[config.mk]
export PLATFORM = asap7
export DESIGN_NAME = i2s_rx
export DESIGN_NICKNAME = d
export VERILOG_FILES = /design/src/rtl/i2s_rx_pkg.sv /design/src/rtl/i2s_rx_sync_edge.sv /design/src/rtl/i2s_rx.sv
export SDC_FILE = /design/constraint.sdc
export NUM_CORES = 1
export LEC_CHECK = 0
export ABC_AREA = 1
export BUFFER_PORTS_ARGS = -buffer_cell BUFx3_ASAP7_75t_R
export CAP_MARGIN = 20
export CORE_UTILIZATION = 63
export CORNER = TC
export CTS_BUF_LIST = BUFx16f_ASAP7_75t_R
export CTS_CLUSTER_SIZE = 8
export DETAILED_ROUTE_END_ITERATION = 8
export PLACE_DENSITY = 0.86
export SYNTH_ARGS = -nofsm -noshare
export SYNTH_HDL_FRONTEND = slang
export SYNTH_SLANG_ARGS = --single-unit
[constraint.sdc]
# times in ps, capacitances in fF
create_clock -name clk_i -period 350 [get_ports clk_i]
set_input_delay 52.5 -clock clk_i [delete_from_list [all_inputs] [get_ports clk_i]]
set_output_delay 52.5 -clock clk_i [all_outputs]
set_load 5 [all_outputs]
[src/rtl/i2s_rx_pkg.sv]
// Shared definitions for the I2S slave receiver: default sizes, channel
// encoding and receiver state encoding.
package i2s_rx_pkg;

  localparam int AUDIO_DW_DEFAULT    = 8;
  localparam int SYNC_STAGES_DEFAULT = 2;

  localparam logic CH_LEFT  = 1'b0;
  localparam logic CH_RIGHT = 1'b1;

  typedef enum logic {
    UNSYNC = 1'b0,
    RECV   = 1'b1
  } rx_state_e;

endpackage

[src/rtl/i2s_rx_sync_edge.sv]
// N-stage synchroniser for an asynchronous pad input, with a registered
// rising-edge pulse of the synchronised level.
module sync_edge #(
  parameter int STAGES = 2
) (
  input  logic clk_i,
  input  logic rst_i,
  input  logic d,
  output logic q,
  output logic rise
);

  logic [STAGES-1:0] chain;
  logic              q_prev;

  always_ff @(posedge clk_i) begin
    if (rst_i) begin
      chain  <= '0;
      q_prev <= 1'b0;
      rise   <= 1'b0;
    end else begin
      chain  <= {chain[STAGES-2:0], d};
      q_prev <= chain[STAGES-1];
      rise   <= chain[STAGES-1] & ~q_prev;
    end
  end

  assign q = chain[STAGES-1];

endmodule

[src/rtl/i2s_rx.sv]
// I2S slave receiver: oversamples sck/ws/sd and deserialises MSB-first words.
// Define I2S_RX_LEFT_JUSTIFIED_EN for left-justified framing (no one-bit delay).
module i2s_rx
  import i2s_rx_pkg::*;
#(
  parameter int AUDIO_DW    = AUDIO_DW_DEFAULT,
  parameter int SYNC_STAGES = SYNC_STAGES_DEFAULT
) (
  input  logic                clk_i,
  input  logic                rst_i,
  input  logic                sck_i,
  input  logic                ws_i,
  input  logic                sd_i,
  output logic [AUDIO_DW-1:0] l_data_o,
  output logic [AUDIO_DW-1:0] r_data_o,
  output logic                l_valid_o,
  output logic                r_valid_o,
  output logic                synced_o,
  output logic                short_err_o
);

  localparam int CNT_W = $clog2(AUDIO_DW + 1);
  localparam logic [CNT_W-1:0] CNT_FULL = CNT_W'(AUDIO_DW);
`ifdef I2S_RX_LEFT_JUSTIFIED_EN
  localparam logic [CNT_W-1:0] SHORT_LIM = CNT_W'(AUDIO_DW);
`else
  // The transition bit still belongs to the ending word, so one fewer is enough.
  localparam logic [CNT_W-1:0] SHORT_LIM = CNT_W'(AUDIO_DW - 1);
`endif

  logic sck_rise, ws_s, sd_s;
  logic sck_level_unused, ws_rise_unused, sd_rise_unused;

  rx_state_e state, state_next;
  logic                ws_d, ws_seen, ws_edge;
  logic [CNT_W-1:0]    cnt, cnt_inc, fresh_cnt;
  logic [AUDIO_DW-1:0] shreg, word_shift, commit_word, fresh_word;
  logic                commit_short;
  logic                start_word, shift_en, commit;

  sync_edge #(.STAGES(SYNC_STAGES)) u_sync_sck (
    .clk_i(clk_i), .rst_i(rst_i), .d(sck_i), .q(sck_level_unused), .rise(sck_rise)
  );
  sync_edge #(.STAGES(SYNC_STAGES)) u_sync_ws (
    .clk_i(clk_i), .rst_i(rst_i), .d(ws_i), .q(ws_s), .rise(ws_rise_unused)
  );
  sync_edge #(.STAGES(SYNC_STAGES)) u_sync_sd (
    .clk_i(clk_i), .rst_i(rst_i), .d(sd_i), .q(sd_s), .rise(sd_rise_unused)
  );

  assign ws_edge = sck_rise & ws_seen & (ws_s != ws_d);
  assign cnt_inc = (cnt == CNT_FULL) ? cnt : cnt + CNT_W'(1);

  always_comb begin
    word_shift = shreg;
    for (int i = 0; i < AUDIO_DW; i++) begin
      if (cnt == CNT_W'(AUDIO_DW - 1 - i)) word_shift[i] = sd_s;
    end
  end

  always_comb begin
    fresh_word = '0;
`ifdef I2S_RX_LEFT_JUSTIFIED_EN
    commit_word = shreg;
    fresh_word[AUDIO_DW-1] = sd_s;
    fresh_cnt = CNT_W'(1);
`else
    commit_word = word_shift;
    fresh_cnt = '0;
`endif
    commit_short = (cnt < SHORT_LIM);
  end

  always_ff @(posedge clk_i) begin
    if (rst_i) state <= UNSYNC;
    else       state <= state_next;
  end

  always_comb begin
    state_next = state;
    case (state)
      UNSYNC:  if (ws_edge) state_next = RECV;
      RECV:    state_next = RECV;
      default: state_next = UNSYNC;
    endcase
  end

  always_comb begin
    start_word = 1'b0;
    shift_en   = 1'b0;
    commit     = 1'b0;
    synced_o   = 1'b0;
    case (state)
      UNSYNC: start_word = ws_edge;
      RECV: begin
        shift_en = sck_rise & ~ws_edge;
        commit   = ws_edge;
        synced_o = 1'b1;
      end
      default: ;
    endcase
  end

  // ws_d only becomes meaningful after the first sck rise, so a constant ws never commits.
  always_ff @(posedge clk_i) begin
    if (rst_i) begin
      ws_d        <= 1'b0;
      ws_seen     <= 1'b0;
      cnt         <= '0;
      shreg       <= '0;
      l_data_o    <= '0;
      r_data_o    <= '0;
      l_valid_o   <= 1'b0;
      r_valid_o   <= 1'b0;
      short_err_o <= 1'b0;
    end else begin
      l_valid_o   <= 1'b0;
      r_valid_o   <= 1'b0;
      short_err_o <= 1'b0;
      if (sck_rise) begin
        ws_d    <= ws_s;
        ws_seen <= 1'b1;
      end
      if (start_word || commit) begin
        shreg <= fresh_word;
        cnt   <= fresh_cnt;
      end else if (shift_en) begin
        shreg <= word_shift;
        cnt   <= cnt_inc;
      end
      if (commit) begin
        if (ws_d == CH_LEFT) begin
          l_data_o  <= commit_word;
          l_valid_o <= 1'b1;
        end
        if (ws_d == CH_RIGHT) begin
          r_data_o  <= commit_word;
          r_valid_o <= 1'b1;
        end
        short_err_o <= commit_short;
      end
    end
  end

endmodule
==> flow_summary.toml, run 1 <==
[min_path]
holdCritStartpoint = "sd_i"
min_path_cells = 2
hold_path_class = "in2reg"
min_to = "u_sync_sd.chain[0]"

[worst_setup_path]
cp-end-kind = "register"
ff2ff_setup_slack_ps = 95
reg2reg_depth = 4
reg2reg_to = "shreg[7]"
crit_required_ps = 374
critPathKind = "reg2reg"
cp.arrival_ps = 280
startpoint_type = "register"
r2r-start = "u_sync_sck.rise"
worstPathMaxFanout = 10

[routing]
routedWlPerCell_um = 1.41
vias = 1868
drc_errors = 0
postRouteAntennaNets = 0
drt_iter0_drc = 21
firstDrtPassIters = 3
wl_um = 448
viasPerCell = 5.87

[logic_synthesis]
synthCells = 244
ys_ff_latch = 42
synth.top_cell.area_share_pct = 38.6
syn_area_um2 = 31.7
synth_area_leaders = "DFFHQNx1, OAI21x1, NOR2x1"
syn-num-nets = 249
yosys_warnings = 1
avgSynthCellArea_um2 = 0.130
ys_seq_area_share_pct = 38.6
synth_cell_types = 23
yosysTopAreaCell = "DFFHQNx1"

[clock_network]
ctsHoldBuffers = 0
cts_buffers = 5
clkTransAtPathRegs_ps = 11
root_buffer = "BUFx16f"
clock-sinks = 42
post_cts_resized = 0
htreeDepth = 2
postCtsSetupRepairBufs = 0
tritoncts = "done"
insertion_delay_ps = 40
clock_tree.buffer_depth = 2

[global_routing]
overflow = 0
grt_first_pass_wirelength_um = 793
grt_start_max_net_pins = 19
first_global_vias = 1836
grt_usage_pct = 7.69

[placement]
placement.cell_area_um2 = 34.4
place_congestion = 0.500
port_buffers = 24
dpl.hpwl_um = 343

[final_layout]
layout_common_cells = "DFFHQNx1, OAI21x1, INVx1"
layout_commonest_cell = "DFFHQNx1"
num-fill-cells = 228
final_cell_area_um2 = 36.5
syn_to_final_growth_pct = 15.0
drive_above_1_share_pct = 30.6
nets = 272
antenna_cells = 0

[die]
start_util_pct = 66.9
die_y_um = 9.09
die_w_um = 9.09
core_um2 = 47.4
die_area_um2 = 82.7
num_rows = 25
io_pins = 25

[sta]
setup_viol = 0
finalSetupTns_ps = 0
fin_crit_ps = 255
max_freq_mhz = 3910
grt_setup_unrepaired = "no"
worst_slew_pin_slew_ps = 136
finalHoldViolations = 0
fin_crit_sh_pct = 73.0
slew_headroom_pct = 57.6
skew_ps = 2.26
final-max-slew-violation-count = 0

[power]
leakagePower_nw = 37.2
power_density_nw_per_um2 = 9140
max-vdd-ir-drop_v = 0.00355

[status]
status = "finished clean"

[run]
maxCapViolations = 0
## cells in the mapped netlist, drive strengths merged
| cell type | number |
|---|---|
| AOI21 | 10 |
| AO21 | 1 |
| NAND2 | 16 |
| INV | 49 |
| OAI21 | 39 |
| NAND3 | 8 |
| AND4 | 2 |
| OA21 | 3 |
| NOR2 | 48 |
| AND2 | 11 |
| BUF | 9 |
| AND3 | 2 |
| XNOR2 | 1 |
| DFFHQN | 42 |
| XOR2 | 2 |
| AOI211 | 1 |
## cells by family (layout without fill, tap and decap cells)
group / after synthesis / count (layout) / synth area share, %
flops: 42 / 42 / 38.6
xor+xnor: 3 / 3 / 1.52
buf+inv: 58 / 82 / 10.2
compound gates: 54 / 54 / 19.8
simple gates: 87 / 87 / 29.9
## flip-flops by register name, summed over array words and instances (netlist names), 2 cells and up
register,flops
l_data_o,8
r_data_o,8
shreg,8
cnt,4
u_sync_sck.chain,2
u_sync_sd.chain,2
u_sync_ws.chain,2
## worst max-delay path: stages, from the launching register on
cell	delay, ps
DFFHQNx1	77
NOR2x2	38
AOI21x1	72
INVx2	31
AOI211x1	20
## worst max-delay path by stage
stage,slack (ps),cells past startpoint,to,startpoint
6_report,95,4,shreg[7],u_sync_sck.rise
5_1_grt,81,4,shreg[7],u_sync_sck.rise
4_1_cts,95,4,shreg[7],u_sync_sck.rise
3_5_place_dp,94,4,cnt[0],u_sync_sck.rise
3_3_place_gp,98,4,cnt[1],u_sync_sck.rise
2_1_floorplan,127,7,l_data_o[2],cnt[1]
## power by group
part | switching (mW) | total (mW) | internal, mW | leakage [nW]
Sequential | 0.00140 | 0.146 | 0.145 | 9.23
Clock | 0.0585 | 0.178 | 0.119 | 3.17
Combinational | 0.00578 | 0.00900 | 0.00320 | 24.8
## per-stage QoR
step	total power, mW	util (%)	std cells	hold slack [ps]	setup WS, ps
after CTS	0.334	77.0	318	31.6	95.4
after global routing	0.339	77.0	318	31.2	81.4
after detailed placement	0.159	72.7	310	49.0	94.4
after global placement	0.159	72.7	310	48.9	97.5
final	0.333	77.0	318	31.9	94.5
after floorplan	0.158	-	244	48.9	127
## layer usage
metal	global-route usage (%)	vias to the layer above	routed length [µm]
M1	-	788	-
M2	16.1	1008	176
M3	16.1	54	227
M4	2.33	18	29
M5	2.71	0	16
M6	0	0	0
M7	0	-	0
## final cells by class
cell class | instances | area (µm²) | share of cell area (%)
repair buffers | 25 | 2.19 | 6.00
multi-input cells | 144 | 16.2 | 44.5
clock inverters | 2 | 0.117 | 0.320
well taps | 50 | 1.46 | 4.00
flip-flops and latches | 42 | 12.2 | 33.6
clock buffers | 6 | 1.92 | 5.28
inverters | 49 | 2.30 | 6.31
Power figures use the tool's default switching activity.
==> run 2: changes to the inputs <==
--- a/config.mk
+++ b/config.mk
@@ -8,12 +8,12 @@
 export ABC_AREA = 1
 export BUFFER_PORTS_ARGS = -buffer_cell BUFx3_ASAP7_75t_R
 export CAP_MARGIN = 20
-export CORE_UTILIZATION = 63
+export CORE_UTILIZATION = 53
 export CORNER = TC
 export CTS_BUF_LIST = BUFx16f_ASAP7_75t_R
 export CTS_CLUSTER_SIZE = 8
 export DETAILED_ROUTE_END_ITERATION = 8
-export PLACE_DENSITY = 0.86
+export PLACE_DENSITY = 0.77
 export SYNTH_ARGS = -nofsm -noshare
 export SYNTH_HDL_FRONTEND = slang
 export SYNTH_SLANG_ARGS = --single-unit
==> constraint.sdc (replaced) <==
# times in ps, capacitances in fF
create_clock -name clk_i -period 220 [get_ports clk_i]
set_input_delay 33 -clock clk_i [delete_from_list [all_inputs] [get_ports clk_i]]
set_output_delay 33 -clock clk_i [all_outputs]
set_load 5 [all_outputs]
==> flow_summary.toml, run 2 (same netlist as run 1, synthesis figures left out) <==
[final_layout]
antenna_cells = 0
syn_to_final_growth_pct = 22.2
layout_common_cells = "BUFx3, DFFHQNx1, OAI21x1"
layout_commonest_cell = "BUFx3"
final_cell_area_um2 = 38.7
nets = 293
largestRegisters = "l_data_o: 8 flops, r_data_o: 8 flops, shreg: 8 flops"
drive_above_1_share_pct = 37.4
num-fill-cells = 308

[power]
swShare_pct = 20.3
max-vdd-ir-drop_v = 0.00418
p_switching_uw = 101
internal_power_uw = 398
pwr-share-comb_pct = 3.5
p_total_uw = 499
seqPwrFrac_pct = 46.5
leakagePower_nw = 42.0
power_density_nw_per_um2 = 12900
power_frac_clock_pct = 50.0

[die]
io_pins = 25
die_area_um2 = 94.8
start_util_pct = 54.7
num_rows = 28
die_w_um = 9.74
die_y_um = 9.74
core_um2 = 58.0

[clock_network]
tritoncts = "done"
postCtsSetupRepairBufs = 0
clock-sinks = 42
clkTransAtPathRegs_ps = 11
clock_tree.buffer_depth = 2
ctsHoldBuffers = 0
insertion_delay_ps = 40
root_buffer = "BUFx16f"
cts_buffers = 5
htreeDepth = 2

[worst_setup_path]
ff2ff_setup_slack_ps = 6
reg2reg_to = "r_data_o[6]"
reg2reg_depth = 6
r2r-start = "cnt[2]"
cp.arrival_ps = 241
cp-end-kind = "register"
startpoint_type = "register"
critPathKind = "reg2reg"
crit_required_ps = 247
worstPathMaxFanout = 5

[min_path]
hold_path_class = "in2reg"
min_path_cells = 2
holdCritStartpoint = "sd_i"
min_to = "u_sync_sd.chain[0]"

[sta]
fin_crit_ps = 214
setup_viol = 0
worst_slew_pin_slew_ps = 59.0
fin_crit_sh_pct = 97.2
timing.final.ws_setup_ps = 6.10
max_freq_mhz = 4680
skew_ps = 3.15
finalSetupTns_ps = 0
grt_setup_unrepaired = "yes"
final-max-slew-violation-count = 0
slew_headroom_pct = 81.6
whs_ps = 12.1
finalHoldViolations = 0

[routing]
postRouteAntennaNets = 0
drt_iter0_drc = 12
vias = 1936
routedWlPerCell_um = 1.34
drc_errors = 0
wl_um = 464
firstDrtPassIters = 2
viasPerCell = 5.61

[global_routing]
grt_first_pass_wirelength_um = 794
grt_usage_pct = 6.47
overflow = 0
grt_start_max_net_pins = 17
first_global_vias = 1823

[run]
maxCapViolations = 0

[placement]
placement.cell_area_um2 = 36.9
place_ws_ps = 2.66
place_congestion = 0.532
dpl.hpwl_um = 379
port_buffers = 24

[status]
status = "finished clean"
==> run 2: cell count changes in the layout (fill, tap and decap cells not counted), moves of 2 or more <==
| cell | before | now |
|---|---|---|
| NAND2x2 | 2 | 4 |
| BUFx3 | 25 | 41 |
| NAND2x1 | 14 | 12 |
| DFFHQNx1 | 42 | 40 |
| DFFHQNx2 | 0 | 2 |
| BUFx6f | 0 | 5 |
==> run 2: worst max-delay path by stage <==
stage / from / endpoint / slack, ps / cells after the start
finish: cnt[2] / r_data_o[6] / 6 / 6
global route: cnt[2] / r_data_o[6] / 0.1 / 6
CTS: cnt[2] / l_data_o[2] / 6 / 6
detailed placement: cnt[2] / r_data_o[2] / 3 / 6
global placement: cnt[2] / r_data_o[2] / 4 / 6
floorplan: cnt[1] / l_data_o[2] / -1 / 7
==> run 2: critical path, stage by stage, from the launching register on <==
cell and delay [ps]:
DFFHQNx1 71, NAND2x2 25, INVx2 19, AO21x1 27, NAND2x1 23, NOR2x1 22, NOR2x2 12
==> run 2: per-layer routing <==
metal | GRT usage, % | vias to the layer above | wire length [µm] | part of all wire [%]
M6 | 0 | 0 | 0 | 0
M4 | 2.11 | 13 | 28 | 6.0
M2 | 14.6 | 1037 | 194 | 42
M3 | 12.6 | 56 | 229 | 49
M7 | 0 | - | 0 | 0
M1 | - | 830 | - | -
M5 | 2.15 | 0 | 11 | 2.4
==> run 2: final cells by class <==
cell class                      instances  area, µm²  area share (%)
Sequential cell                        42       12.3            31.7
Clock inverter                          3      0.175           0.452
Tap cell                               56       1.63            4.22
Timing Repair Buffer                   46       4.32            11.1
Inverter                               49       2.32            5.98
Multi-Input combinational cell        144       16.4            42.4
Clock buffer                            5       1.60            4.14
==> run 2: power groups by stage <==
stage	Combinational [mW]	Clock, mW	Sequential (mW)
floorplan	0.0132	0	0.238
detailed placement	0.0174	0	0.238
global placement	0.0172	0	0.238
CTS	0.0174	0.252	0.232
finish	0.0173	0.250	0.232
global route	0.0182	0.259	0.232
==> run 2: what timing repair did <==
| item | 4_1_cts | 5_1_grt |
|---|---|---|
| gates resized for setup | 0 | 3 |
| hold endpoints to repair | 0 | 0 |
| setup endpoints to repair | 0 | 8 |
==> run 2: stage by stage <==
| stage | std cells | utilization (%) |
|---|---|---|
| finish | 345 | 66.8 |
| global route | 345 | 66.8 |
| CTS | 345 | 66.7 |
| detailed placement | 337 | 63.6 |
| global placement | 337 | 63.6 |
| floorplan | 244 | - |
